Note: the PDK is modified. The flow below ran on IHP SG13G2 with a modified .lib file, in which the cells' delays, pin capacitances and power were randomly rescaled. The results are therefore not those of the original IHP SG13G2. The other PDK files (.lef, .gds, wire RC) are unchanged.

## src/rtl/pcileech_bar_arb_pkg.sv

```systemverilog
// Shared types and helpers for the BAR access arbiter.
// Holds the FSM state enum, size limits and the round-robin search.
package pcileech_bar_arb_pkg;

  localparam int MAX_REQ        = 8;
  localparam int MAX_RD_LATENCY = 3;

  typedef enum logic [1:0] {
    S_IDLE,
    S_ISSUE,
    S_WAIT_RD,
    S_RESP
  } arb_state_e;

  // Search req for the first set bit starting at (last+1) mod n.
  // Result bit 3 flags a hit, bits 2:0 hold the winning index.
  function automatic logic [3:0] rr_pick(
    input logic [MAX_REQ-1:0] req,
    input logic [2:0]         last,
    input int                 n
  );
    logic [3:0] res;
    int         idx;
    res = 4'd0;
    for (int k = 1; k <= MAX_REQ; k++) begin
      idx = int'(last) + k;
      if (idx >= n) idx = idx - n;
      if (k <= n && !res[3] && req[idx[2:0]])
        res = {1'b1, idx[2:0]};
    end
    return res;
  endfunction

endpackage

```

## src/rtl/pcileech_rr_arbiter.sv

```systemverilog
// Combinational round-robin picker for shared resources.
// Ports: i_req/i_mask request and eligibility, i_last previous owner; o_grant one-hot, o_idx, o_valid.
module pcileech_rr_arbiter
  import pcileech_bar_arb_pkg::*;
#(
  parameter int NUM_REQ = 2,
  parameter int GRANT_W = (NUM_REQ > 1) ? $clog2(NUM_REQ) : 1
) (
  input  logic [NUM_REQ-1:0] i_req,
  input  logic [NUM_REQ-1:0] i_mask,
  input  logic [GRANT_W-1:0] i_last,
  output logic [NUM_REQ-1:0] o_grant,
  output logic [GRANT_W-1:0] o_idx,
  output logic               o_valid
);

  logic [MAX_REQ-1:0] w_req;
  logic [2:0]         w_last;
  logic [3:0]         w_pick;
  logic               w_unused;

  assign w_req    = MAX_REQ'(i_req & i_mask);
  assign w_last   = 3'(i_last);
  assign w_pick   = rr_pick(w_req, w_last, NUM_REQ);
  assign w_unused = ^w_pick;

  assign o_valid = w_pick[3];
  assign o_idx   = w_pick[GRANT_W-1:0];
  assign o_grant = o_valid ? (NUM_REQ'(1) << o_idx) : '0;

endmodule

```

## src/rtl/pcileech_bar_access_arbiter.sv

```systemverilog
// Shares one BAR access port between NUM_REQ requesters, one dword at a time.
// Ports: req_* requester side, rsp_* completions, bar_* BAR controller; PCILEECH_BAR_ARB_LOCK_EN enables req_lock.
module pcileech_bar_access_arbiter
  import pcileech_bar_arb_pkg::*;
#(
  parameter int NUM_REQ    = 2,
  parameter int RD_LATENCY = 0,
  parameter int GRANT_W    = (NUM_REQ > 1) ? $clog2(NUM_REQ) : 1
) (
  input  logic                  clk,
  input  logic                  reset_n,
  input  logic [NUM_REQ-1:0]    req_valid,
  output logic [NUM_REQ-1:0]    req_ready,
  input  logic [NUM_REQ-1:0]    req_we,
  input  logic [NUM_REQ-1:0]    req_lock,
  input  logic [NUM_REQ*32-1:0] req_addr,
  input  logic [NUM_REQ*32-1:0] req_wdata,
  output logic [NUM_REQ-1:0]    rsp_valid,
  output logic [31:0]           rsp_data,
  output logic [31:0]           bar_addr,
  output logic [31:0]           bar_wr_data,
  output logic                  bar_wr_en,
  output logic                  bar_rd_en,
  input  logic [31:0]           bar_rd_data,
  output logic                  busy,
  output logic [GRANT_W-1:0]    grant_idx
);

  arb_state_e r_state, w_next;

  logic [31:0]        r_addr, r_wdata, r_rsp_data;
  logic               r_we, r_locked;
  logic [GRANT_W-1:0] r_grant, r_last;
  logic [1:0]         r_cnt;

  logic [NUM_REQ-1:0] w_arb_grant, w_owner_oh, w_lock_mask;
  logic [GRANT_W-1:0] w_arb_idx;
  logic               w_arb_valid, w_own_valid, w_sel_lock, w_sel_we;
  logic [31:0]        w_sel_addr, w_sel_wdata;

  assign w_owner_oh  = NUM_REQ'(1) << r_grant;
  assign w_own_valid = |(req_valid & w_owner_oh);

`ifdef PCILEECH_BAR_ARB_LOCK_EN
  // A locked owner is the only candidate while it keeps requesting.
  assign w_lock_mask = (r_locked && w_own_valid) ? w_owner_oh : '1;
  assign w_sel_lock  = |(req_lock & w_arb_grant);
`else
  logic w_unused_lock;
  assign w_unused_lock = ^req_lock;
  assign w_lock_mask   = '1;
  assign w_sel_lock    = 1'b0;
`endif

  pcileech_rr_arbiter #(
    .NUM_REQ (NUM_REQ),
    .GRANT_W (GRANT_W)
  ) u_rr (
    .i_req   (req_valid),
    .i_mask  (w_lock_mask),
    .i_last  (r_last),
    .o_grant (w_arb_grant),
    .o_idx   (w_arb_idx),
    .o_valid (w_arb_valid)
  );

  always_comb begin
    w_sel_addr  = '0;
    w_sel_wdata = '0;
    w_sel_we    = 1'b0;
    for (int i = 0; i < NUM_REQ; i++) begin
      if (w_arb_idx == GRANT_W'(i)) begin
        w_sel_addr  = req_addr[32*i +: 32];
        w_sel_wdata = req_wdata[32*i +: 32];
        w_sel_we    = req_we[i];
      end
    end
  end

  always_comb begin
    w_next    = r_state;
    req_ready = '0;
    rsp_valid = '0;
    bar_wr_en = 1'b0;
    bar_rd_en = 1'b0;
    unique case (r_state)
      S_IDLE: begin
        if (w_arb_valid) begin
          req_ready = w_arb_grant;
          w_next    = S_ISSUE;
        end
      end
      S_ISSUE: begin
        bar_wr_en = r_we;
        bar_rd_en = !r_we;
        if (r_we || RD_LATENCY == 0) w_next = S_RESP;
        else                         w_next = S_WAIT_RD;
      end
      S_WAIT_RD: begin
        if (r_cnt == 2'd1) w_next = S_RESP;
      end
      S_RESP: begin
        rsp_valid = w_owner_oh;
        w_next    = S_IDLE;
      end
      default: w_next = S_IDLE;
    endcase
  end

  // r_last resets to the top index so the first search starts at 0.
  always_ff @(posedge clk or negedge reset_n) begin
    if (!reset_n) begin
      r_state    <= S_IDLE;
      r_addr     <= '0;
      r_wdata    <= '0;
      r_we       <= 1'b0;
      r_locked   <= 1'b0;
      r_grant    <= '0;
      r_last     <= GRANT_W'(NUM_REQ - 1);
      r_cnt      <= 2'd0;
      r_rsp_data <= '0;
    end else begin
      r_state <= w_next;
      unique case (r_state)
        S_IDLE: begin
          if (w_arb_valid) begin
            r_addr   <= w_sel_addr;
            r_wdata  <= w_sel_wdata;
            r_we     <= w_sel_we;
            r_grant  <= w_arb_idx;
            r_locked <= w_sel_lock;
          end else begin
            r_locked <= r_locked & w_own_valid;
          end
        end
        S_ISSUE: begin
          if (r_we)                 r_rsp_data <= '0;
          else if (RD_LATENCY == 0) r_rsp_data <= bar_rd_data;
          else                      r_cnt      <= 2'(RD_LATENCY);
        end
        S_WAIT_RD: begin
          r_cnt <= r_cnt - 2'd1;
          if (r_cnt == 2'd1) r_rsp_data <= bar_rd_data;
        end
        S_RESP: begin
          if (!r_locked) r_last <= r_grant;
        end
        default: ;
      endcase
    end
  end

  assign bar_addr    = r_addr;
  assign bar_wr_data = r_wdata;
  assign rsp_data    = r_rsp_data;
  assign busy        = (r_state != S_IDLE);
  assign grant_idx   = r_grant;

endmodule

```

## config.mk

```make
export PLATFORM = ihp-sg13g2
export DESIGN_NAME = pcileech_bar_access_arbiter
export DESIGN_NICKNAME = d
export VERILOG_FILES = /design/src/rtl/pcileech_bar_arb_pkg.sv /design/src/rtl/pcileech_rr_arbiter.sv /design/src/rtl/pcileech_bar_access_arbiter.sv
export SDC_FILE = /design/constraint.sdc
export NUM_CORES = 1
export LEC_CHECK = 0
export BUFFER_PORTS_ARGS = -buffer_cell sg13g2_buf_1
export CAP_MARGIN = 25
export CORE_ASPECT_RATIO = 1.5
export CORE_MARGIN = 22
export CORE_UTILIZATION = 49
export CTS_CLUSTER_SIZE = 6
export DETAILED_ROUTE_END_ITERATION = 10
export GPL_TIMING_DRIVEN = 0
export LIB_FILES = /design/modified/sg13g2_stdcell_typ_1p20V_25C.lib
export PLACE_DENSITY_LB_ADDON = 0.12
export SLEW_MARGIN = 5
export SYNTH_ARGS = -nofsm -noshare
export SYNTH_HDL_FRONTEND = slang
export SYNTH_SLANG_ARGS = --single-unit
```

## constraint.sdc

```tcl
create_clock -name clk -period 1.3 [get_ports clk]
set_input_delay 0.065 -clock clk [delete_from_list [all_inputs] [get_ports clk]]
set_output_delay 0.065 -clock clk [all_outputs]
set_load 0.1 [all_outputs]
```

## ihp-sg13g2_excerpts/config.mk

```make
# Excerpt of ihp-sg13g2/config.mk
# A value set with ?= is a default, which the design's own settings replace.
export DONT_USE_CELLS += \
sg13g2_lgcp_1 \
sg13g2_sighold \
sg13g2_slgcp_1 \
sg13g2_dfrbp_2
export CORE_MARGIN ?= 17.5
export PLACE_DENSITY ?= 0.65
export MIN_ROUTING_LAYER    ?= Metal2
export MAX_ROUTING_LAYER    ?= Metal5
```

## ihp-sg13g2_excerpts/tech.lef

```lef
# Excerpt of ihp-sg13g2/lef/sg13g2_tech.lef
LAYER Metal1
  TYPE ROUTING ;
  DIRECTION HORIZONTAL ;
  PITCH 0.42 ;
  WIDTH 0.16 ;
END Metal1
LAYER Metal2
  TYPE ROUTING ;
  DIRECTION VERTICAL ;
  PITCH 0.48 ;
  WIDTH 0.20 ;
END Metal2
LAYER Metal3
  TYPE ROUTING ;
  DIRECTION HORIZONTAL ;
  PITCH 0.42 ;
  WIDTH 0.20 ;
END Metal3
LAYER Metal4
  TYPE ROUTING ;
  DIRECTION VERTICAL ;
  PITCH 0.48 ;
  WIDTH 0.20 ;
END Metal4
LAYER Metal5
  TYPE ROUTING ;
  DIRECTION HORIZONTAL ;
  PITCH 0.42 ;
  WIDTH 0.20 ;
END Metal5
# Excerpt of ihp-sg13g2/lef/sg13g2_stdcell.lef
SITE CoreSite
  CLASS CORE ;
  SIZE 0.48 BY 3.78 ;
END CoreSite
```

## ihp-sg13g2_excerpts/setRC.tcl

```tcl
# Excerpt of ihp-sg13g2/setRC.tcl
# Resistance in kohm and capacitance in pF, per um of wire. Final timing uses extracted values instead.
set_layer_rc -layer Metal2 -resistance 2.53519E-03 -capacitance 1.69121E-04
set_layer_rc -layer Metal3 -resistance 1.54329E-03 -capacitance 1.82832E-04
set_layer_rc -layer Metal4 -resistance 6.31424E-04 -capacitance 1.66454E-04
set_layer_rc -layer Metal5 -resistance 6.84051E-04 -capacitance 8.57431E-05
set_wire_rc -signal -resistance 2.07259E-03 -capacitance 1.73072E-04
set_wire_rc -clock -resistance 2.48603E-03 -capacitance 1.44812E-04
```

## ihp-sg13g2_excerpts/modified/cells.lib

```liberty
/* modified .lib (not the original values) */
/* Excerpt of the modified library that the flow read. It holds, for a selection of cell families,
   the type with the most instances after synthesis of run 1. It also covers part of the worst setup
   path after synthesis of run 1. Some of that path's arcs have their delay table, with only the
   index points near the path's slews and loads. Further tables are examples, with their first few
   index points only. Other cells, attributes and tables are omitted. */
/* /design/modified/sg13g2_stdcell_typ_1p20V_25C.lib (modified) */
library (sg13g2_stdcell_typ_1p20V_25C) {
  delay_model : table_lookup;
  capacitive_load_unit (1,pf);
  leakage_power_unit : "1pW";
  time_unit : "1ns";
  voltage_unit : "1V";
  input_threshold_pct_fall : 50;
  input_threshold_pct_rise : 50;
  nom_voltage : 1.2;
  output_threshold_pct_fall : 50;
  output_threshold_pct_rise : 50;
  slew_lower_threshold_pct_fall : 20;
  slew_lower_threshold_pct_rise : 20;
  slew_upper_threshold_pct_fall : 80;
  slew_upper_threshold_pct_rise : 80;
  power_lut_template (POWER_7x7ds1) {
    variable_1 : input_transition_time;
    variable_2 : total_output_net_capacitance;
  }
  lu_table_template (TIMING_DELAY_7x7ds1) {
    variable_1 : input_net_transition;
    variable_2 : total_output_net_capacitance;
  }
  power_lut_template (passive_POWER_7x1ds1) {
    variable_1 : input_transition_time;
  }
  cell (sg13g2_a21oi_1) {
    area : 9.072;
    cell_leakage_power : 220.941;
    pin (Y) {
      direction : "output";
      function : "!((A1*A2)+B1)";
      timing () {
        related_pin : "A1";
        timing_sense : negative_unate;
        timing_type : combinational;
        cell_rise (TIMING_DELAY_7x7ds1) {
          index_1 ("0.0186, 0.0966");
          index_2 ("0.001, 0.0234");
          values ( \
            "0.0759945, 0.289499", \
            "0.117689, 0.342082" \
          );
        }
      }
    }
    pin (A1) {
      direction : "input";
      capacitance : 0.00382768;
    }
    pin (A2) {
      direction : "input";
      capacitance : 0.00387285;
    }
    pin (B1) {
      direction : "input";
      capacitance : 0.00365543;
    }
  }
  cell (sg13g2_and3_1) {
    area : 12.7008;
    cell_leakage_power : 233.193;
    pin (X) {
      direction : "output";
      function : "(A*B*C)";
      timing () {
        related_pin : "A";
        timing_sense : positive_unate;
        timing_type : combinational;
        cell_rise (TIMING_DELAY_7x7ds1) {
          index_1 ("0.0186, 0.0966");
          index_2 ("0.001, 0.0234");
          values ( \
            "0.0997894, 0.183714", \
            "0.135087, 0.219578" \
          );
        }
      }
    }
    pin (A) {
      direction : "input";
      capacitance : 0.00281465;
    }
    pin (B) {
      direction : "input";
      capacitance : 0.002791;
    }
    pin (C) {
      direction : "input";
      capacitance : 0.00279995;
    }
  }
  cell (sg13g2_buf_1) {
    area : 7.2576;
    cell_leakage_power : 259.245;
    pin (X) {
      direction : "output";
      function : "A";
    }
    pin (A) {
      direction : "input";
      capacitance : 0.00285187;
    }
  }
  cell (sg13g2_buf_2) {
    area : 9.072;
    pin (X) {
      direction : "output";
      function : "A";
      timing () {
        related_pin : "A";
        timing_sense : positive_unate;
        timing_type : combinational;
        cell_fall (TIMING_DELAY_7x7ds1) {
          index_1 ("0.0186, 0.0966, 0.174");
          index_2 ("0.078, 0.1296");
          values ( \
            "0.179785, 0.245311", \
            "0.222724, 0.28821", \
            "0.252263, 0.317737" \
          );
        }
      }
    }
    pin (A) {
      direction : "input";
      capacitance : 0.00330027;
    }
  }
  cell (sg13g2_buf_4) {
    area : 14.5152;
    pin (X) {
      direction : "output";
      function : "A";
      timing () {
        related_pin : "A";
        timing_sense : positive_unate;
        timing_type : combinational;
        cell_rise (TIMING_DELAY_7x7ds1) {
          index_1 ("0.0186, 0.0966");
          index_2 ("0.001, 0.0936, 0.156");
          values ( \
            "0.0807835, 0.166978, 0.217163", \
            "0.128321, 0.215864, 0.265788" \
          );
        }
      }
    }
    pin (A) {
      direction : "input";
      capacitance : 0.00466471;
    }
  }
  cell (sg13g2_dfrbpq_1) {
    area : 48.9888;
    cell_leakage_power : 750.459;
    pin (Q) {
      direction : "output";
      function : "IQ";
      timing () {
        related_pin : "CLK";
        timing_sense : non_unate;
        timing_type : rising_edge;
        cell_fall (TIMING_DELAY_7x7ds1) {
          index_1 ("0.0186, 0.0966, 0.174");
          index_2 ("0.0234, 0.039");
          values ( \
            "0.179841, 0.209609", \
            "0.212294, 0.242179", \
            "0.234012, 0.263864" \
          );
        }
      }
    }
    pin (CLK) {
      direction : "input";
      capacitance : 0.00288047;
      internal_power () {
        rise_power (passive_POWER_7x1ds1) {
          index_1 ("0.0186, 0.0966");
          values ( \
            "0.0058548, 0.00565007" \
          );
        }
      }
    }
    pin (D) {
      direction : "input";
      capacitance : 0.0014764;
    }
    pin (RESET_B) {
      direction : "input";
      capacitance : 0.00529013;
    }
    ff (IQ,IQN) {
      clear : "RESET_B'";
      clocked_on : "CLK";
      next_state : "D";
    }
  }
  cell (sg13g2_inv_1) {
    area : 5.4432;
    cell_leakage_power : 131.047;
    pin (Y) {
      direction : "output";
      function : "!(A)";
    }
    pin (A) {
      direction : "input";
      capacitance : 0.00275275;
    }
  }
  cell (sg13g2_inv_4) {
    area : 10.8864;
    pin (Y) {
      direction : "output";
      function : "!(A)";
      timing () {
        related_pin : "A";
        timing_sense : negative_unate;
        timing_type : combinational;
        cell_fall (TIMING_DELAY_7x7ds1) {
          index_1 ("0.0186, 0.0966");
          index_2 ("0.001, 0.0936");
          values ( \
            "0.0188669, 0.0836526", \
            "0.0370971, 0.136505" \
          );
        }
      }
    }
    pin (A) {
      direction : "input";
      capacitance : 0.0107723;
    }
  }
  cell (sg13g2_mux2_1) {
    area : 18.144;
    cell_leakage_power : 357.192;
    pin (X) {
      direction : "output";
      function : "(!S*A0)+(S*A1)";
      timing () {
        related_pin : "A0";
        timing_sense : positive_unate;
        timing_type : combinational;
        cell_rise (TIMING_DELAY_7x7ds1) {
          index_1 ("0.0186, 0.0966, 0.174");
          index_2 ("0.001, 0.0234, 0.039");
          values ( \
            "0.080873, 0.153164, 0.198604", \
            "0.117227, 0.189858, 0.235397", \
            "0.141965, 0.215511, 0.261196" \
          );
        }
      }
    }
    pin (A0) {
      direction : "input";
      capacitance : 0.00297519;
    }
    pin (A1) {
      direction : "input";
      capacitance : 0.00308653;
    }
    pin (S) {
      direction : "input";
      capacitance : 0.00540383;
    }
  }
  cell (sg13g2_nand4_1) {
    area : 10.8864;
    cell_leakage_power : 253.654;
    pin (Y) {
      direction : "output";
      function : "!(A*B*C*D)";
      timing () {
        related_pin : "A";
        timing_sense : negative_unate;
        timing_type : combinational;
        cell_rise (TIMING_DELAY_7x7ds1) {
          index_1 ("0.0186, 0.0966");
          index_2 ("0.001, 0.0234");
          values ( \
            "0.0256191, 0.0853073", \
            "0.0493738, 0.125958" \
          );
        }
      }
      internal_power () {
        related_pin : "D";
        rise_power (POWER_7x7ds1) {
          index_1 ("0.0186, 0.0966");
          index_2 ("0.001, 0.0234");
          values ( \
            "0.00258439, 0.00254287", \
            "0.0023605, 0.00245075" \
          );
        }
      }
    }
    pin (A) {
      direction : "input";
      capacitance : 0.00324426;
    }
    pin (B) {
      direction : "input";
      capacitance : 0.00340168;
    }
    pin (C) {
      direction : "input";
      capacitance : 0.00342285;
    }
    pin (D) {
      direction : "input";
      capacitance : 0.00338925;
    }
  }
  cell (sg13g2_nor2_1) {
    area : 7.2576;
    cell_leakage_power : 137.653;
    pin (Y) {
      direction : "output";
      function : "!(A+B)";
      timing () {
        related_pin : "A";
        timing_sense : negative_unate;
        timing_type : combinational;
        cell_rise (TIMING_DELAY_7x7ds1) {
          index_1 ("0.0966, 0.174, 0.3294, 0.6408");
          index_2 ("0.039, 0.0648, 0.108, 0.18");
          values ( \
            "0.46177, 0.695359, 1.08553, 1.73499", \
            "0.506209, 0.73995, 1.13048, 1.78062", \
            "0.591279, 0.830327, 1.22206, 1.87219", \
            "0.735689, 0.998463, 1.40559, 2.0607" \
          );
        }
      }
    }
    pin (A) {
      direction : "input";
      capacitance : 0.00340556;
    }
    pin (B) {
      direction : "input";
      capacitance : 0.00326935;
    }
  }
  cell (sg13g2_nor2_2) {
    area : 10.8864;
    pin (Y) {
      direction : "output";
      function : "!(A+B)";
      timing () {
        related_pin : "A";
        timing_sense : negative_unate;
        timing_type : combinational;
        cell_rise (TIMING_DELAY_7x7ds1) {
          index_1 ("0.0186, 0.0966");
          index_2 ("0.001, 0.0234, 0.039");
          values ( \
            "0.0618495, 0.166739, 0.237949", \
            "0.0984831, 0.21493, 0.28739" \
          );
        }
      }
    }
    pin (A) {
      direction : "input";
      capacitance : 0.00649972;
    }
    pin (B) {
      direction : "input";
      capacitance : 0.00627684;
    }
  }
  cell (sg13g2_o21ai_1) {
    area : 9.072;
    cell_leakage_power : 326.731;
    pin (Y) {
      direction : "output";
      function : "!((A1+A2)*B1)";
      timing () {
        related_pin : "A1";
        timing_sense : negative_unate;
        timing_type : combinational;
        cell_rise (TIMING_DELAY_7x7ds1) {
          index_1 ("0.0186, 0.0966");
          index_2 ("0.001, 0.0234, 0.039");
          values ( \
            "0.0855571, 0.286243, 0.42366", \
            "0.122046, 0.327721, 0.4655" \
          );
        }
      }
      internal_power () {
        related_pin : "B1";
        rise_power (POWER_7x7ds1) {
          index_1 ("0.0186, 0.0966, 0.174");
          index_2 ("0.001, 0.0234");
          values ( \
            "0.00122556, 0.00159721", \
            "0.00111457, 0.0014264", \
            "0.00122187, 0.00132172" \
          );
        }
      }
    }
    pin (A1) {
      direction : "input";
      capacitance : 0.00289953;
    }
    pin (A2) {
      direction : "input";
      capacitance : 0.00287292;
    }
    pin (B1) {
      direction : "input";
      capacitance : 0.00276028;
    }
  }
  cell (sg13g2_or2_1) {
    area : 9.072;
    cell_leakage_power : 274.599;
    pin (X) {
      direction : "output";
      function : "(A+B)";
      timing () {
        related_pin : "A";
        timing_sense : positive_unate;
        timing_type : combinational;
        cell_rise (TIMING_DELAY_7x7ds1) {
          index_1 ("0.0186, 0.0966");
          index_2 ("0.001, 0.0234");
          values ( \
            "0.0873684, 0.189629", \
            "0.144972, 0.248043" \
          );
        }
      }
    }
    pin (A) {
      direction : "input";
      capacitance : 0.00259219;
    }
    pin (B) {
      direction : "input";
      capacitance : 0.00241198;
    }
  }
  cell (sg13g2_xnor2_1) {
    area : 14.5152;
    cell_leakage_power : 471.336;
    pin (Y) {
      direction : "output";
      function : "!(A^B)";
      timing () {
        related_pin : "A";
        timing_sense : non_unate;
        timing_type : combinational;
        cell_rise (TIMING_DELAY_7x7ds1) {
          index_1 ("0.0186, 0.0966, 0.174");
          index_2 ("0.001, 0.0234");
          values ( \
            "0.0739787, 0.253524", \
            "0.111435, 0.297273", \
            "0.134704, 0.335059" \
          );
        }
      }
    }
    pin (A) {
      direction : "input";
      capacitance : 0.00483474;
    }
    pin (B) {
      direction : "input";
      capacitance : 0.00437595;
    }
  }
}
```

(results with the modified .lib)
; Yosys cells after proc, flatten, opt, wreduce, memory -nomap -nowiden
; Index checks and enable logic that the tools add are counted.
; Widths: inputs -> output; s select.
[word_totals]
regBits = 104
in_bits = 168
output_inout_bits = 104
[classes]
n_shift = 2
bitwise = 3
eq_ne = 6
magnitude_cmp = 4
muxes = 23
add_sub_neg = 5
n_reduce_logical = 11
[op_table]
columns = cell, n
row1 = $mux 32, 4
row2 = $ge 32x3->1 const B, 2
row3 = $pmux 32 s2, 1
row4 = $mux 2, 5
row5 = $lt 3x4->1 const B, 2
row6 = $mux 4, 2
row7 = $pmux 2 s4, 1
row8 = $reduce_and 2->1, 4
row9 = $bmux 1 s3, 2
row10 = $mux 1, 6
row11 = $mux 3, 2
row12 = $sub 3x3->3 const B, 2
row13 = $eq 2x1->1 const B, 2
row14 = $eq 2x2->1 const B, 2
row15 = $reduce_bool 2->1, 2
row16 = $shl 1x1->2 const A, 2
row17 = $add 1x2->3 const B, 1
row18 = $add 1x1->2 const B, 1
row19 = $and 2x2->2, 1
row20 = $logic_not 1->1, 2
row21 = $logic_not 2->1, 1
row22 = $ne 2x1->1 const B, 1
row23 = $ne 2x2->1 const B, 1
row24 = $reduce_or 2->1, 1
row25 = 4 further kinds, 4

; Logic depth before layout (Yosys ltp)
; Gate-level depths: netlist of run 1.
[depth]
depth_word = 12
depth_mapped = 7
mapped_depth_nobuf = 4

; By module
; Synthesis of run 1 repeated with hierarchy kept, for this count alone.
[hier_totals]
cells_unflattened = 398
hier_area_um2 = 9342.3
[modules_own_cells]
columns = mod, cells_each, area_each_um2, instances, seq_area_each_um2
row1 = pcileech_bar_access_arbiter, 390, 9264.3, 1, 5094.8
row2 = pcileech_rr_arbiter, 8, 78.0, 1, 0.0

; Least setup slack after synthesis of run 1
; No wires, ideal clock.
[synth_timing]
kind = register to output
from = register r_state[1]
to = output req_ready[1]
path_slack_ps = -580
stages_incl_launch_ff = 6
required_ps = 1235
arrival_ps = 1815
path_cell_list = dfrbpq_1 nor2_2 buf_4 inv_4 buf_2 nor2_1
[synth_between]
elab_chain_cells = 2
[synth_lines]
columns = element, line
row1 = "start, declared", pcileech_bar_access_arbiter.sv:29  ; arb_state_e r_state, w_next;
row2 = "start signal, assigned", pcileech_bar_access_arbiter.sv:123  ; r_state <= w_next;
row3 = $logic_not 2->1, pcileech_bar_access_arbiter.sv:86  ; unique case (r_state)
row4 = $mux 2, pcileech_bar_access_arbiter.sv:86
row5 = "end, declared", pcileech_bar_access_arbiter.sv:13  ; output logic [NUM_REQ-1:0] req_ready,
; No other way between the ends.

; Worst setup path in the final report of run 1
; Same ends and word-level chain as after synthesis.

; Cells and area after synthesis of run 1, for the excerpt's cell types
[synth_cells_by_type]
columns = cell_type, n, total_area_um2
row1 = nand4_1, 130, 1415.2
row2 = dfrbpq_1, 103, 5045.8
row3 = o21ai_1, 69, 626.0
row4 = inv_1, 34, 185.1
row5 = a21oi_1, 33, 299.4
row6 = buf_1, 33, 239.5
row7 = mux2_1, 32, 580.6
row8 = buf_2, 21, 190.5
row9 = buf_4, 10, 145.2
row10 = nor2_1, 5, 36.3
row11 = and3_1, 2, 25.4
row12 = nor2_2, 2, 21.8
row13 = xnor2_1, 1, 14.5
row14 = inv_4, 1, 10.9
row15 = or2_1, 1, 9.1
row16 = other types (9), 82, 923.5
row17 = total, 559, 9768.7

; Worst setup path after synthesis of run 1, arc by arc
; No wires, ideal clock.
[synth_path_start]
kind = register to output
launch_clock_arrival_ns = 0.0000
[synth_path_arcs]
columns = cell_type, pins, edges, input_slew_ns, load_pF, arc_delay_ns
row1 = dfrbpq_1, CLK to Q, rise to fall, 0.0000, 0.0241, 0.1734
row2 = nor2_2, A to Y, fall to rise, 0.0694, 0.0049, 0.1051
row3 = buf_4, A to X, rise to rise, 0.0725, 0.0335, 0.1442
row4 = inv_4, A to Y, rise to fall, 0.0589, 0.0268, 0.0514
row5 = buf_2, A to X, fall to fall, 0.0384, 0.1260, 0.2516
row6 = nor2_1, A to Y, fall to rise, 0.2277, 0.1000, 1.0898
[synth_capture]
arrival_ns = 1.8154
required_ns = 1.2350
path_slack_ns = -0.5804

(results with the modified .lib)
==> results of run 1 <==
==> cell families (layout without fill, tap and decap cells) <==
logic type             after synthesis  count (layout)  synth area share
AND/OR/NAND/NOR                    214             214             0.224
buffers and inverters              106             664             0.103
flip-flops                         103             103             0.517
AO/OA/AOI/OAI                      102             102            0.0947
multiplexers                        32              32            0.0594
XOR/XNOR                             2               2           0.00297
==> flip-flops by register name, summed over array words and instances (netlist names) <==
register	flops
bar_addr	32
bar_wr_data	32
rsp_data	32
r_cnt	2
r_state	2
grant_idx	1
r_last	1
r_we	1
==> cells in the final DEF (no fill, tap or decap), types with 2 or more instances in the layout <==
cell,Yosys,final
buf_1,33,362
dlygate4sd3_1,0,162
nand4_1,130,130
dfrbpq_1,103,100
o21ai_1,69,69
nand3_1,65,65
buf_8,4,36
inv_1,34,34
a21oi_1,33,32
mux2_1,32,32
buf_2,21,24
buf_16,3,24
buf_4,10,21
nor2_2,2,7
dfrbpq_2,0,3
nand2_2,1,2
and3_1,2,2
nand2_1,3,2
nand2b_1,2,2
nand2b_2,2,2
==> metal layers <==
metal	up-vias	part of all wire
Metal1	3282	-
Metal2	3596	0.47
Metal3	629	0.41
Metal4	13	0.12
Metal5	-	0.00084
==> timing repair <==
item	4_1_cts	5_1_grt
endpoints found under the hold margin	97	0
endpoints found under the setup margin	106	95
gates resized for setup	78	57
hold buffers	162	0
setup buffers	17	8
pin swaps	5	19
==> metrics by stage <==
step                setup slack, ns  hold slack [ns]  cell area, um^2  instances
global route                 -0.217           0.0142            16700       1117
finish                       -0.138           0.0226            16700       1117
CTS                          -0.219          0.00360            16400       1113
floorplan                    -0.138            0.148             9780        559
detailed placement           -0.593            0.249            12300        910
global placement              -1.80            0.245            11700        826
==> power by group <==
| part | total [W] | switching [W] | internal, W |
|---|---|---|---|
| clock | 0.00208 | 0.00106 | 0.00101 |
| combinational | 0.0109 | 0.00847 | 0.00239 |
| sequential | 0.00404 | 0.000627 | 0.00341 |
==> area by class of cell <==
class                   count  area, um^2  area share
multi-input cells         350        3750       0.224
plain buffers              67         954      0.0570
inverters                  35         203      0.0121
flip-flops and latches    103        5050       0.302
clock buffers              26         815      0.0487
repair buffers            536        5960       0.356
==> how the worst max path moves through the flow <==
stage                     slack (ns)       start            to  depth (start not counted)
final                          -0.14  r_state[1]  req_ready[1]                          7
after global routing           -0.22  r_state[1]  req_ready[1]                          7
after CTS                      -0.22  r_state[0]  req_ready[0]                          8
after detailed placement       -0.59  r_state[1]  req_ready[0]                          8
after global placement         -1.80     reset_n   rsp_data[8]                          1
after floorplan                -0.14  r_state[1]  req_ready[1]                          5
==> worst reg2reg max path, stage by stage (launching register included) <==
cell      delay, ns
dfrbpq_2       0.17
buf_1          0.13
nand2b_2       0.09
buf_8          0.10
o21ai_1        0.18
buf_8          0.18
buf_8          0.10
buf_16         0.08
buf_16         0.08
mux2_1         0.18
==> results.yml, run 1 <==
clock_tree:
  insertion_delay_ns: 0.39
  cts_max_level: 4
  cts_made_buffers: 17
  cts-root-buf: "buf_8"
  cts_sinks: 103
  cts_tree: "done"
  clk_pin_slew_worst_paths_ns: 0.04
  clockBufferDepth: 2
grt:
  gr-total-overflow: 0
  grt_use_metal4: 0.0315
  grt_util_all_layers: 0.153
  grt_antenna_before_repair: 0
  use_metal2: 0.393
  grtUsagemetal3: 0.213
  top_usage_layer: "Metal2"
  grt_pass1_vias: 7517
  grt_pass1_wl_um: 58600
  grt_max_degree: 17
detailed_routing:
  dr.pass1.iters: 4
  drcViolationCount: 0
  wl_metal4_um: 4680
  drt_iter0_drc: 644
  wl_per_cell_um: 36.3
  detail-route-antenna-nets: 0
  metal3WireLength_um: 16600
  vias: 7520
  via_per_inst: 6.73
  wirelength_um: 40500
  metal2_length_um: 19200
worst_setup_path:
  crit_path_start_kind: "flip-flop"
  required_ns: 1.24
  r2r-start: "r_state[1]"
  cp_max_fo: 8
  critPathBufInv: 5
  critical_path_arrival_ns: 1.37
  rrSetupSlack_ns: -0.10
  worstReg2RegEnd: "rsp_data[21]"
  slowest_delay_ns: 0.17
  end_kind: "output port"
  critPathMostFrequentCell: "buf_8"
  reg2regPathDepth: 9
  cp_slowest_cell: "dfrbpq_2"
  crit_family: "buffers and inverters"
  crit_chain: "nor2_2 > buf_8 > inv_8 > buf_8 > buf_8 > nor2_2 > buf_8"
  path_class: "reg -> out"
logic_synthesis:
  yosys.area.top_type_share: 0.517
  avgSynthCellArea_um2: 17.5
  netlist_top_cells_area: "dfrbpq_1, nand4_1, o21ai_1, nand3_1, mux2_1"
  ys_seq_area_frac: 0.517
  syn_area_um2: 9770
  synth_fp_nets: 727
  yosys_register_bits: 103
  synth_cell_types: 24
  synth_ff_type: "dfrbpq_1"
  synthCells: 559
  synth_largest_area_cell: "dfrbpq_1"
  netlist_top_cells_count: "nand4_1, dfrbpq_1, o21ai_1"
  yosysMostFrequentCell: "nand4_1"
  synth_warnings: 1
floorplanning:
  io_pins: 272
  fp.dieW_um: 159
  core_area_um2: 19600
  die_h_um: 217
  rows: 45
  die_area_um2: 34600
  nWellTaps: 0
  start_util: 0.499
cells_and_area:
  final_util: 0.854
  nets: 1278
  syn_to_final_growth_pct: 71.3
  drive_gt1_frac: 0.108
  fill_cells: 576
  antennaDiodeCount: 0
sta:
  hold_violations: 0
  finalClockSkew_ns: 0.00916
  fin_ws_ns: -0.138
  tns_ns: -2.16
  slew_viol_final: 0
  fmax_mhz: 695
  drv_fanout: 1
  rsz0062_at_grt: "true"
  tightest_slew_ns: 0.531
  period_share: 1.11
  setup_viol: 30
  period_minus_slack_ns: 1.44
  maxSlewHeadroom: 0.788
placement:
  post-dp-hpwl_um: 25600
  gp_congestion: 0.622
  port-buffer-count: 267
outcome:
  run_status: "complete, but fails checks"
  failed_checks: "max-fanout violations, negative setup slack"
power:
  ir_drop_mv: 20.4
  powerDensity_nw_per_um2: 1010
  p_leak_nw: 751
  total_power_w: 0.0170
min_path:
  holdPathEnd: "bar_addr[23]"
  hold_depth: 4
  hold_path.class: "in -> reg"
  hp-start: "req_valid[1]"
run:
  cap_violations: 0
No activity file was read; power rests on OpenSTA's default activity.
==> inputs of run 2 (changes only) <==
CORE_MARGIN = unset   (was 22)
CORE_UTILIZATION = 48   (was 49)
SYNTH_HIERARCHICAL = 1   (was unset)
(results with the modified .lib)
==> results.yml, run 2 <==
worst_setup_path:
  critical_path_arrival_ns: 1.61
  path_class: "reg -> reg"
  end_kind: "flip-flop"
  crit_path_start_kind: "flip-flop"
  cp_max_fo: 8
  required_ns: 1.58
sta:
  setup_viol: 5
  tns_ns: -0.0914
  tightest_slew_ns: 0.529
  hold_violations: 0
  finalClockSkew_ns: 0.00417
  slew_viol_final: 0
  rsz0062_at_grt: "true"
  period_minus_slack_ns: 1.33
  period_share: 1.02
  fin_ws_ns: -0.0285
  drv_fanout: 1
  maxSlewHeadroom: 0.789
  fmax_mhz: 753
floorplanning:
  io_pins: 272
  fp.dieW_um: 149
  rows: 44
  die_area_um2: 30700
  die_h_um: 206
  core_area_um2: 18800
  start_util: 0.496
  nWellTaps: 0
logic_synthesis:
  yosys.area.top_type_share: 0.545
  synth_ff_type: "dfrbpq_1"
  yosysMostFrequentCell: "mux2_1"
  avgSynthCellArea_um2: 23.5
  syn_area_um2: 9340
  netlist_top_cells_area: "dfrbpq_1, mux2_1, a21oi_1, inv_1, buf_8"
  ys_seq_area_frac: 0.545
  netlist_top_cells_count: "mux2_1, dfrbpq_1, inv_1"
  synth-simple-area-share: 0.0208
  muxShareOfSynthArea: 0.319
  synth_xor_area_frac: 0.00311
  synth_compound_area_frac: 0.0386
  synth_cell_types: 25
  synth_largest_area_cell: "dfrbpq_1"
  synthCells: 398
  synth_warnings: 4
  yosys_register_bits: 104
  synth_comb_area_leader: "multiplexers"
power:
  powerDensity_nw_per_um2: 985
  ir_drop_mv: 18.9
  p_leak_nw: 693
clock_tree:
  cts_sinks: 104
  cts_tree: "done"
  clk_pin_slew_worst_paths_ns: 0.04
  cts_made_buffers: 17
  insertion_delay_ns: 0.38
  cts-root-buf: "buf_8"
  cts_max_level: 4
  clockBufferDepth: 2
outcome:
  run_status: "complete, but fails checks"
  failed_checks: "max-fanout violations, negative setup slack"
placement:
  port-buffer-count: 269
  gp_congestion: 0.629
  post-dp-hpwl_um: 19200
  pre_cts_ws_ns: -0.916
detailed_routing:
  drt_iter0_drc: 343
  metal3WireLength_um: 11800
  metal2_length_um: 17400
  wirelength_um: 31000
  via_per_inst: 5.69
  wl_metal4_um: 1820
  drcViolationCount: 0
  wl_per_cell_um: 33.7
  dr.pass1.iters: 4
  vias: 5240
  detail-route-antenna-nets: 0
grt:
  grt_max_degree: 17
  grt_util_all_layers: 0.131
  grt_pass1_vias: 5513
  grt_antenna_before_repair: 0
  grt_pass1_wl_um: 43600
  gr-total-overflow: 0
cells_and_area:
  final_util: 0.848
  final_common_cell: "buf_1"
  antennaDiodeCount: 0
  drive_gt1_frac: 0.0966
  fill_cells: 562
  seq_area_um2: 5100
  most-common-layout-cells: "buf_1, mux2_1, dlygate4sd3_1"
  syn_to_final_growth_pct: 71.1
  nets: 1083
  multi_input_area_um2: 3580
min_path:
  hold_path.class: "in -> reg"
run:
  cap_violations: 0
## run 2: changes by cell type in the layout (fill, tap and decap cells not counted), moves of 12 or more
cell,previous run,this run
buf_1,362,319
buf_2,24,12
buf_8,36,16
nand3_1,65,0
nand4_1,130,0
o21ai_1,69,4
mux2_1,32,164
## run 2: final timing paths
check	startpoint	endpoint	slack, ns	cells after the start
worst min-delay path	req_addr[2]	bar_addr[2]	0.02	3
max in group asynchronous	reset_n	bar_addr[24]	0.23	5
worst min register to register	r_cnt[1]	r_cnt[1]	0.26	1
min in group asynchronous	reset_n	bar_wr_data[18]	0.14	2
worst max register to register	r_state[0]	bar_wr_data[9]	-0.03	7
worst max-delay path	r_state[0]	bar_wr_data[9]	-0.03	7
## run 2: metal layers
metal / GRT usage / vias to the layer above / share of wire
Metal1: - / 2492 / -
Metal2: 0.350 / 2532 / 0.56
Metal3: 0.181 / 210 / 0.38
Metal4: 0.00958 / 6 / 0.059
Metal5: 0 / - / 0.0016
## run 2: logic make-up (layout without fill, tap and decap cells)
logic type,Yosys count,in the layout
buf+inv,67,586
flops,104,104
mux,164,164
simple gates,21,21
compound gates,39,39
xor+xnor,2,2
other cells,1,5
## run 2: cell type report
cell class,count,share of cell area
Buffer,24,0.0387
Inverter,38,0.0134
Timing Repair Buffer,499,0.352
Multi-Input combinational cell,226,0.224
Sequential cell,104,0.319
Tie cell,5,0.00227
Clock buffer,25,0.0505
## run 2: repair_timing
action                                  CTS  global route
endpoints found under the setup margin  102            95
hold buffers                            152             4
setup buffers                            22            15
pin swaps                                 6             4
endpoints found under the hold margin    96             4
gates resized for setup                  91            28
## run 2: critical path, stage by stage (launching register included)
cell	delay (ns)
dfrbpq_2	0.17
nor2_2	0.10
and2_2	0.17
buf_16	0.11
buf_1	0.17
buf_8	0.15
buf_4	0.15
mux2_1	0.21
## run 2: power breakdown
part,internal (W),total [W],switching (W)
registers,0.00346,0.00410,0.000645
clock network,0.00101,0.00204,0.00103
logic,0.00228,0.00960,0.00733
total,0.00674,0.0157,0.00900
## run 2: metrics by stage
step	cell area (um^2)	std cells	total power, W	hold WS (ns)
floorplan	9380	402	0.0113	0.148
global placement	11300	671	0.0126	0.257
detailed placement	11600	712	0.0128	0.256
CTS	15600	910	0.0154	-0.0175
global route	16000	921	0.0163	0.0124
finish	16000	921	0.0157	0.0150
==> inputs of run 3 (changes only) <==
CORE_UTILIZATION = 49   (was 48)
SYNTH_HIERARCHICAL = unset   (was 1)
(results with the modified .lib)
==> results.yml, run 3 (same netlist as run 1, synthesis figures left out) <==
min_path:
  hold_depth: 4
  hold_path.class: "in -> reg"
  holdPathEnd: "bar_wr_data[6]"
  hp-start: "req_valid[0]"
clock_tree:
  cts_sinks: 103
  insertion_delay_ns: 0.39
  clockBufferDepth: 2
  cts_max_level: 4
  cts-root-buf: "buf_8"
  cts_made_buffers: 17
  clk_pin_slew_worst_paths_ns: 0.04
  cts_tree: "done"
worst_setup_path:
  worstReg2RegEnd: "bar_addr[2]"
  crit_path_start_kind: "flip-flop"
  rrSetupSlack_ns: -0.09
  critical_path_arrival_ns: 1.38
  reg2regPathDepth: 9
  required_ns: 1.24
  end_kind: "output port"
  path_class: "reg -> out"
  r2r-start: "r_state[1]"
  cp_max_fo: 4
detailed_routing:
  wirelength_um: 39900
  drt_iter0_drc: 744
  via_per_inst: 6.76
  detail-route-antenna-nets: 0
  vias: 7624
  dr.pass1.iters: 5
  wl_per_cell_um: 35.4
  drcViolationCount: 0
floorplanning:
  rows: 45
  start_util: 0.501
  nWellTaps: 0
  core_area_um2: 19500
  io_pins: 272
  die_area_um2: 31200
  die_h_um: 208
  fp.dieW_um: 150
sta:
  slew_viol_final: 0
  tightest_slew_ns: 0.530
  rsz0062_at_grt: "true"
  tns_ns: -2.11
  period_share: 1.11
  fin_ws_ns: -0.146
  finalClockSkew_ns: 0.00495
  setup_viol: 37
  fmax_mhz: 692
  hold_slack_ns: 0.0396
  maxSlewHeadroom: 0.789
  drv_fanout: 1
  hold_violations: 0
  period_minus_slack_ns: 1.45
grt:
  grt_pass1_wl_um: 56900
  gr-total-overflow: 0
  grt_max_degree: 17
  grt_antenna_before_repair: 0
  grt_util_all_layers: 0.166
  grt_pass1_vias: 7193
power:
  powerDensity_nw_per_um2: 1020
  ir_drop_mv: 36.7
  p_leak_nw: 737
cells_and_area:
  seq_area_um2: 5050
  final_util: 0.863
  fill_cells: 569
  nets: 1288
  antennaDiodeCount: 0
  syn_to_final_growth_pct: 72.5
  final_common_cell: "buf_1"
  drive_gt1_frac: 0.105
  most-common-layout-cells: "buf_1, dlygate4sd3_1, nand4_1"
  multi_input_area_um2: 3780
outcome:
  run_status: "complete, but fails checks"
  failed_checks: "max-fanout violations, negative setup slack"
placement:
  gp_congestion: 0.588
  post-dp-hpwl_um: 24800
  port-buffer-count: 267
  pre_cts_ws_ns: -0.598
run:
  cap_violations: 0
run 3: cell types whose count changed in the layout (fill, tap and decap cells not counted), sizes merged, moves of 6 or more:
| cell | change |
|---|---|
| buf | +85 |
| mux2 | -132 |
| o21ai | +65 |
| dlygate4sd3 | +6 |
| nand3 | +65 |
| nand4 | +130 |
run 3: routing by layer:
layer	track usage	up-vias	wire length (um)
Metal4	0.0216	10	4960
Metal2	0.445	3703	19300
Metal1	-	3291	-
Metal5	0	-	35
Metal3	0.222	620	15600
run 3: worst max-delay path, cell delays in order (launching register included):
cell and delay (ns):
dfrbpq_2 0.17, nor2_2 0.12, buf_8 0.14, buf_16 0.09
buf_16 0.08, buf_16 0.07, and3_1 0.17, buf_8 0.15
run 3: worst max-delay path by stage:
stage	from	slack, ns	to	depth (start not counted)
6_report	r_state[1]	-0.15	req_ready[0]	7
3_5_place_dp	r_state[1]	-0.60	req_ready[0]	8
2_1_floorplan	r_state[1]	-0.14	req_ready[1]	5
4_1_cts	r_last	-0.20	req_ready[0]	7
5_1_grt	r_state[1]	-0.21	req_ready[0]	7
3_3_place_gp	reset_n	-1.75	rsp_data[5]	1
run 3: area by class of cell:
| cell class | count | area share |
|---|---|---|
| buffer | 67 | 0.0547 |
| clock buffer | 26 | 0.0484 |
| inverter | 35 | 0.0121 |
| multi-input combinational | 350 | 0.224 |
| sequential | 103 | 0.300 |
| timing repair buffer | 546 | 0.361 |
run 3: where the power goes:
| part | internal (W) | total (W) | switching (W) |
|---|---|---|---|
| combinational | 0.00245 | 0.0110 | 0.00858 |
| sequential | 0.00341 | 0.00402 | 0.000608 |
| clock | 0.00101 | 0.00207 | 0.00106 |
| total | 0.00687 | 0.0171 | 0.0102 |
run 3: repair_timing:
item,CTS,global route
gates resized for setup,85,50
hold buffers,162,0
pin swaps,4,26
endpoints found under the hold margin,97,0
setup buffers,21,16
setup endpoints to repair,104,101
run 3: through the flow:
stage,power (W),std cells,area (um^2)
final,0.0171,1127,16800
after global placement,0.0130,826,11700
after CTS,0.0163,1115,16400
after floorplan,0.0115,559,9780
after detailed placement,0.0134,908,12300
after global routing,0.0177,1127,16800
